`src/rtl/game_pkg.sv`:
```
// Shared level encoding, FSM states and per-level lookups for the Morse number game.
package game_pkg;

    localparam logic [1:0] LVL_EASY    = 2'd0;
    localparam logic [1:0] LVL_MED     = 2'd1;
    localparam logic [1:0] LVL_HARD    = 2'd2;
    localparam logic [1:0] LVL_INVALID = 2'd3;

    typedef enum logic [2:0] {
        StIdle,
        StNewRound,
        StWaitGuess,
        StFeedback,
        StDone
    } state_e;

    // x^16+x^14+x^13+x^11 in right-shifting Fibonacci form: taps on bits 0, 2, 3, 5
    localparam logic [15:0] LFSR_TAPS = 16'h002D;

    function automatic logic [6:0] level_limit(input logic [1:0] lvl,
                                               input logic [6:0] easy,
                                               input logic [6:0] med,
                                               input logic [6:0] hard);
        case (lvl)
            LVL_EASY: return easy;
            LVL_MED:  return med;
            LVL_HARD: return hard;
            default:  return 7'd0;
        endcase
    endfunction

    function automatic logic [3:0] level_points(input logic [1:0] lvl,
                                                input logic [3:0] easy,
                                                input logic [3:0] med,
                                                input logic [3:0] hard);
        case (lvl)
            LVL_EASY: return easy;
            LVL_MED:  return med;
            LVL_HARD: return hard;
            default:  return 4'd0;
        endcase
    endfunction

    function automatic logic [15:0] lfsr_step(input logic [15:0] s);
        return {^(s & LFSR_TAPS), s[15:1]};
    endfunction

    function automatic logic [3:0] lfsr_digit(input logic [3:0] v);
        return (v >= 4'd10) ? v - 4'd10 : v;
    endfunction

endpackage

```
`src/rtl/bcd_score_acc.sv`:
```
// Two-digit BCD score register: add points with carry (saturating at 99),
// subtract one with borrow (floored at 00), synchronous clear.
module bcd_score_acc (
    input  logic       clk_i,
    input  logic       rst_ni,
    input  logic       clear_i,
    input  logic       add_i,
    input  logic [3:0] points_i,
    input  logic       sub1_i,
    output logic [3:0] ones_o,
    output logic [3:0] tens_o
);

    logic [3:0] ones_q, ones_d;
    logic [3:0] tens_q, tens_d;
    logic [4:0] ones_sum;
    logic [4:0] ones_wrap;

    always_comb begin
        ones_d    = ones_q;
        tens_d    = tens_q;
        ones_sum  = {1'b0, ones_q} + {1'b0, points_i};
        ones_wrap = ones_sum - 5'd10;
        if (clear_i) begin
            ones_d = 4'd0;
            tens_d = 4'd0;
        end else if (add_i) begin
            if (ones_sum >= 5'd10) begin
                // A carry out of the tens digit pins the score at 99
                if (tens_q == 4'd9) begin
                    ones_d = 4'd9;
                    tens_d = 4'd9;
                end else begin
                    ones_d = ones_wrap[3:0];
                    tens_d = tens_q + 4'd1;
                end
            end else begin
                ones_d = ones_sum[3:0];
            end
        end else if (sub1_i) begin
            if (ones_q != 4'd0) begin
                ones_d = ones_q - 4'd1;
            end else if (tens_q != 4'd0) begin
                ones_d = 4'd9;
                tens_d = tens_q - 4'd1;
            end
        end
    end

    always_ff @(posedge clk_i) begin
        if (!rst_ni) begin
            ones_q <= 4'd0;
            tens_q <= 4'd0;
        end else begin
            ones_q <= ones_d;
            tens_q <= tens_d;
        end
    end

    assign ones_o = ones_q;
    assign tens_o = tens_q;

endmodule

```
`src/rtl/gamecontrol_multi.sv`:
```
// Round controller for the Morse number game: runs ROUNDS rounds at a latched
// difficulty, drives the countdown timer and keeps a saturating BCD score.
module gamecontrol_multi
    import game_pkg::*;
#(
    parameter int unsigned ROUNDS          = 10,
    parameter int unsigned FEEDBACK_CYCLES = 50_000_000,
    parameter logic [6:0]  EASY_LIMIT      = 7'd99,
    parameter logic [6:0]  MED_LIMIT       = 7'd60,
    parameter logic [6:0]  HARD_LIMIT      = 7'd30,
    parameter logic [3:0]  EASY_PTS        = 4'd1,
    parameter logic [3:0]  MED_PTS         = 4'd2,
    parameter logic [3:0]  HARD_PTS        = 4'd3,
    parameter logic [15:0] SEED            = 16'hACE1
) (
    input  logic       clk,
    input  logic       rst,
    input  logic       start,
    input  logic [1:0] level,
    input  logic       guess_load,
    input  logic [3:0] digit,
    input  logic       timeout,
    input  logic       logout_req,
    output logic       timer_reconfig,
    output logic       timer_enable,
    output logic [6:0] timer_limit,
    output logic [3:0] number,
    output logic       number_valid,
    output logic [3:0] score_ones,
    output logic [3:0] score_tens,
    output logic       correct,
    output logic [3:0] round_idx,
    output logic       game_over,
    output logic       logout_done
);

    state_e      state_q, state_d;
    logic [1:0]  level_q, level_d;
    logic [15:0] lfsr_q, lfsr_d;
    logic [3:0]  number_q, number_d;
    logic [3:0]  round_q, round_d;
    logic [31:0] fb_cnt_q, fb_cnt_d;
    logic        correct_q, correct_d;
    logic        logout_q, logout_d;
    logic        sc_clear, sc_add, sc_sub1;
    logic        abort;
    logic [3:0]  round_inc;

    assign abort     = (state_q != StIdle) && (logout_req || !start);
    assign round_inc = round_q + 4'd1;

    always_comb begin
        state_d   = state_q;
        level_d   = level_q;
        lfsr_d    = lfsr_q;
        number_d  = number_q;
        round_d   = round_q;
        fb_cnt_d  = fb_cnt_q;
        correct_d = correct_q;
        logout_d  = 1'b0;
        sc_clear  = 1'b0;
        sc_add    = 1'b0;
        sc_sub1   = 1'b0;
        if (abort) begin
            state_d   = StIdle;
            logout_d  = 1'b1;
            sc_clear  = 1'b1;
            round_d   = 4'd0;
            number_d  = 4'd0;
            correct_d = 1'b0;
        end else begin
            unique case (state_q)
                StIdle: begin
                    if (start && (level != LVL_INVALID)) begin
                        level_d  = level;
                        sc_clear = 1'b1;
                        round_d  = 4'd0;
                        state_d  = StNewRound;
                    end
                end
                StNewRound: begin
                    lfsr_d    = lfsr_step(lfsr_q);
                    number_d  = lfsr_digit(lfsr_d[3:0]);
                    correct_d = 1'b0;
                    state_d   = StWaitGuess;
                end
                StWaitGuess: begin
                    // A guess in the same cycle as a timeout wins; the timeout is dropped
                    if (guess_load || timeout) begin
                        fb_cnt_d = 32'd0;
                        state_d  = StFeedback;
                        if (guess_load && (digit == number_q)) begin
                            correct_d = 1'b1;
                            sc_add    = 1'b1;
                        end else begin
                            correct_d = 1'b0;
                            sc_sub1   = (level_q == LVL_HARD);
                        end
                    end
                end
                StFeedback: begin
                    if (fb_cnt_q == FEEDBACK_CYCLES - 1) begin
                        round_d   = round_inc;
                        correct_d = 1'b0;
                        state_d   = (round_inc == 4'(ROUNDS)) ? StDone : StNewRound;
                    end else begin
                        fb_cnt_d = fb_cnt_q + 32'd1;
                    end
                end
                StDone: begin
                    if (guess_load) begin
                        state_d  = StIdle;
                        logout_d = 1'b1;
                        sc_clear = 1'b1;
                        round_d  = 4'd0;
                        number_d = 4'd0;
                    end
                end
                default: state_d = StIdle;
            endcase
        end
    end

    always_ff @(posedge clk) begin
        if (!rst) begin
            state_q   <= StIdle;
            level_q   <= LVL_EASY;
            lfsr_q    <= SEED;
            number_q  <= 4'd0;
            round_q   <= 4'd0;
            fb_cnt_q  <= 32'd0;
            correct_q <= 1'b0;
            logout_q  <= 1'b0;
        end else begin
            state_q   <= state_d;
            level_q   <= level_d;
            lfsr_q    <= lfsr_d;
            number_q  <= number_d;
            round_q   <= round_d;
            fb_cnt_q  <= fb_cnt_d;
            correct_q <= correct_d;
            logout_q  <= logout_d;
        end
    end

    bcd_score_acc u_score (
        .clk_i    (clk),
        .rst_ni   (rst),
        .clear_i  (sc_clear),
        .add_i    (sc_add),
        .points_i (level_points(level_q, EASY_PTS, MED_PTS, HARD_PTS)),
        .sub1_i   (sc_sub1),
        .ones_o   (score_ones),
        .tens_o   (score_tens)
    );

    assign timer_reconfig = (state_q == StNewRound);
    assign timer_enable   = (state_q == StWaitGuess);
    assign number_valid   = (state_q == StWaitGuess) || (state_q == StFeedback);
    assign game_over      = (state_q == StDone);
    assign timer_limit    = (state_q == StIdle) ? 7'd0
                          : level_limit(level_q, EASY_LIMIT, MED_LIMIT, HARD_LIMIT);
    assign number         = number_q;
    assign round_idx      = round_q;
    assign correct        = correct_q;
    assign logout_done    = logout_q;

endmodule

```
`config.mk`:
```
export PLATFORM = asap7
export DESIGN_NAME = gamecontrol_multi
export DESIGN_NICKNAME = d
export VERILOG_FILES = /design/src/rtl/game_pkg.sv /design/src/rtl/bcd_score_acc.sv /design/src/rtl/gamecontrol_multi.sv
export SDC_FILE = /design/constraint.sdc
export NUM_CORES = 1
export LEC_CHECK = 0
export ABC_AREA = 1
export CAP_MARGIN = 20
export CORE_ASPECT_RATIO = 0.6
export CORE_MARGIN = 1
export CORE_UTILIZATION = 23
export CORNER = WC
export DETAILED_ROUTE_END_ITERATION = 7
export DONT_BUFFER_PORTS = 1
export SYNTH_ARGS = -nofsm -noshare
export SYNTH_HDL_FRONTEND = slang
export SYNTH_SLANG_ARGS = --single-unit
```
`constraint.sdc`:
```
# times in ps, capacitances in fF
create_clock -name clk -period 630 [get_ports clk]
set_input_delay 31.5 -clock clk [delete_from_list [all_inputs] [get_ports clk]]
set_output_delay 31.5 -clock clk [all_outputs]
set_load 1 [all_outputs]
```
==> results.toml <==
[place]
pre_cts_slack_ps = -35.2
place_inst = 761
place_hpwl_um = 1260
gp_congestion = 0.558
port_buffers = 0

[clocking]
clk_pin_slew_worst_paths_ps = 26
cts_root_buf = "BUFx8"
clock_path_buffers = 2
clock_latency_ps = 79
cts_tree = "done"
htreeDepth = 3
cts-buffers-inserted = 9
clkSinkCount = 71

[timing]
hold_viol_final = 0
final_max_slew_viol_count = 0
tns_ps = 0
fin_ws_ps = 30.1
clock_skew_ps = 5.28
rsz0062_at_grt = "no"
tightest_slew_ps = 212
layout_min_cycle_time_ps = 600
max_slew_margin = 0.339
period_share = 0.952
max_freq_mhz = 1670
finalSetupViolCount = 0

[synth]
synth_cell_types = 35
post-synth-top-area-fraction = 0.265
ys_ff_latch = 71
synthFlopType = "DFFHQNx1"
seq_area_frac_synth = 0.265
synthTopCellsByCount = "109 x NAND2x1, 90 x INVx1, 82 x NOR2x1"
ys_top_cells_by_area = "DFFHQNx1 26%, NAND2x1 12%, AOI21x1 9.7%, NOR2x1 9.2%, OAI21x1 5.4%"
synth.net_count = 690
synth_area_um2 = 78.2
synth-async-reset-ratio = 0
yosys_warnings = 1
yosysMostFrequentCell = "NAND2x1"
post-synth-top-area-cell = "DFFHQNx1"
synth.avg_cell_area_um2 = 0.116
postSynthCellCount = 676

[route]
ant_nets = 0
vias_per_cell = 6.90
m2Wirelength_um = 782
routed-via-count = 5382
drt-initial-drc-count = 128
drt-total-wl_um = 1610
m4WireLength_um = 147
wl_m3_um = 636
post_drt_wl_per_cell_um = 2.07
route.detailed.drc = 0
drt-pass1-iter-count = 4

[grt]
grt_max_degree = 34
grt_pass1_vias = 4695
grt_first_pass_wirelength_um = 2540
grtUsageTotal = 0.0479
grt-ovfl-total = 0

[layout]
nFillCells = 1420
nNetsFinal = 685
diodes = 0
synthToLayoutAreaGrowth_pct = 5.97
final_core_util = 0.248
drive_gt1_frac = 0.189
multi_input_area_um2 = 50.7
register_area_um2 = 20.7
stdcell_count = 780

[worst_setup_path]
critPathLaunchType = "register"
endpoint = "u_score.tens_o[3]$_SDFFE_PP0P_"
cp_common_cell = "NAND2x1"
r2r_end = "u_score.tens_o[3]$_SDFFE_PP0P_"
rrSetupSlack_ps = 30
critPathRequiredTime_ps = 687
timing.rr.start = "level_q[0]$_SDFFE_PN0P_"
crit_arrival_ps = 657
critPathLaunch = "level_q[0]$_SDFFE_PN0P_"
cp_slowest_cell = "DFFHQNx1"
cp_max_fo = 6
crit_path_end_kind = "register"
crit_chain = "INVx1 > NOR2x1 > FAx1 > XNOR2x2 > NAND2x1 > FAx1 > INVx2 > AND3x1 > NAND2x1 > NAND2x1 > AOI21x1 > NOR3x1"
path_class = "register to register"
critical_path.max_stage_delay_ps = 98
r2r_cells = 12

[worst_hold_path]
hp-class = "primary input to register"

[pwr]
power.leakage_nw = 970
powerDensity_nw_per_um2 = 3210
power_w = 0.000266
vdd.ir_drop.worst_v = 0.00117

[die]
core-area_um2 = 334
die_h_um = 16.3
std_cell_rows = 52
ios = 41
initial_core_util = 0.234
die_w_um = 25.8
fp.dieArea_um2 = 420

[run_status]
status = "completed"

[job]
maxCapViolations = 0
==> worst min-delay path by stage <==
stage | start | slack, ps | depth (start not counted) | endpoint
6_report | guess_load | 1 | 3 | state_q[2]$_SDFFE_PP0P_
5_1_grt | level[1] | 0.9 | 2 | level_q[1]$_SDFFE_PN0P_
4_1_cts | guess_load | 1 | 3 | state_q[2]$_SDFFE_PP0P_
3_5_place_dp | rst | 42 | 2 | fb_cnt_q[0]$_SDFFE_PN0P_
3_3_place_gp | rst | 42 | 2 | fb_cnt_q[0]$_SDFFE_PN0P_
2_1_floorplan | rst | 58 | 2 | lfsr_q[1]$_SDFFE_PN0P_
==> worst max-delay path: cells and delay by family, from the launching register on <==
family / cells / cell delay [ps]
adders and majority gates: 2 / 105
and+or+nand+nor: 6 / 187
DFF: 1 / 98
buffers and inverters: 2 / 90
AOI/OAI and AO/OA: 1 / 22
xor gates and xnor gates: 1 / 76
==> cell families (layout without fill, tap and decap cells) <==
| logic type | Yosys count | after routing | synth area share |
|---|---|---|---|
| and+or+nand+nor | 298 | 298 | 0.370 |
| AOI/OAI and AO/OA | 158 | 158 | 0.226 |
| adders and majority gates | 2 | 2 | 0.00522 |
| buffers and inverters | 124 | 124 | 0.0863 |
| xor gates and xnor gates | 23 | 23 | 0.0472 |
| DFF | 71 | 71 | 0.265 |
==> metal layers <==
layer / track usage / share of wire / vias to the layer above
M2: 0.131 / 0.48 / 2948
M4: 0.0178 / 0.091 / 47
M7: 0 / 0 / -
M1: - / - / 2140
M6: 0 / 0 / 0
M5: 0.0125 / 0.029 / 0
M3: 0.0746 / 0.39 / 247
==> per-stage QoR <==
stage	hold WS [ps]	cell area, um^2
finish	1.15	82.9
global placement	41.8	79.6
CTS	1.00	82.8
global route	0.913	82.9
detailed placement	41.7	79.6
floorplan	58.4	78.2
==> cell type report <==
cell class | instances | area share
sequential | 71 | 0.250
clock inverter | 3 | 0.00651
inverter | 96 | 0.0528
multi-input combinational | 481 | 0.612
clock buffer | 13 | 0.0301
timing repair buffer | 12 | 0.0118
tap | 104 | 0.0366
==> sequential cells by signal (all words and copies together), names as in the netlist <==
register        cells
correct             1
fb_cnt_q           32
level_q             2
lfsr_q             16
logout_done         1
number              4
round_idx           4
state_q             3
u_score.ones_o      4
u_score.tens_o      4
==> timing repair <==
action | in CTS | in global routing
endpoints found under the setup margin | 5 | 2
pin swaps | 1 | 0
hold endpoints to repair | 19 | 0
setup buffers | 2 | 0
gates resized for setup | 0 | 1
hold buffers | 1 | 0
==> placed cells by master (no fill, tap or decap) <==
master,count
NAND2x1,109
INVx1,87
NOR2x1,82
DFFHQNx1,71
AOI21x1,65
OAI21x1,36
AND3x1,27
OA21x2,26
AND2x2,23
NAND3x1,20
AO21x1,20
XOR2x2,16
BUFx2,10
BUFx8,9
NOR3x1,8
INVx2,7
XNOR2x2,7
OR3x1,7
OR4x1,7
NOR2x2,5
NAND2x2,4
OR2x2,4
OA211x2,4
AOI22x1,2
AOI211x1,2
FAx1,2
BUFx10,2
BUFx3,2
AND3x2,1
NAND3x2,1
OAI22x1,1
INVx3,1
INVx4,1
AO22x1,1
AO32x1,1
INVx5,1
INVx6,1
BUFx24,1
CKINVDCx5p33,1
BUFx6f,1
==> report_power, final <==
group | switching [W] | total, W | internal (W)
Clock | 0.0000452 | 0.000110 | 0.0000647
Sequential | 0.00000286 | 0.000113 | 0.000110
Combinational | 0.0000265 | 0.0000429 | 0.0000156
Total | 0.0000746 | 0.000266 | 0.000191
No activity file was read; power rests on OpenSTA's default activity.
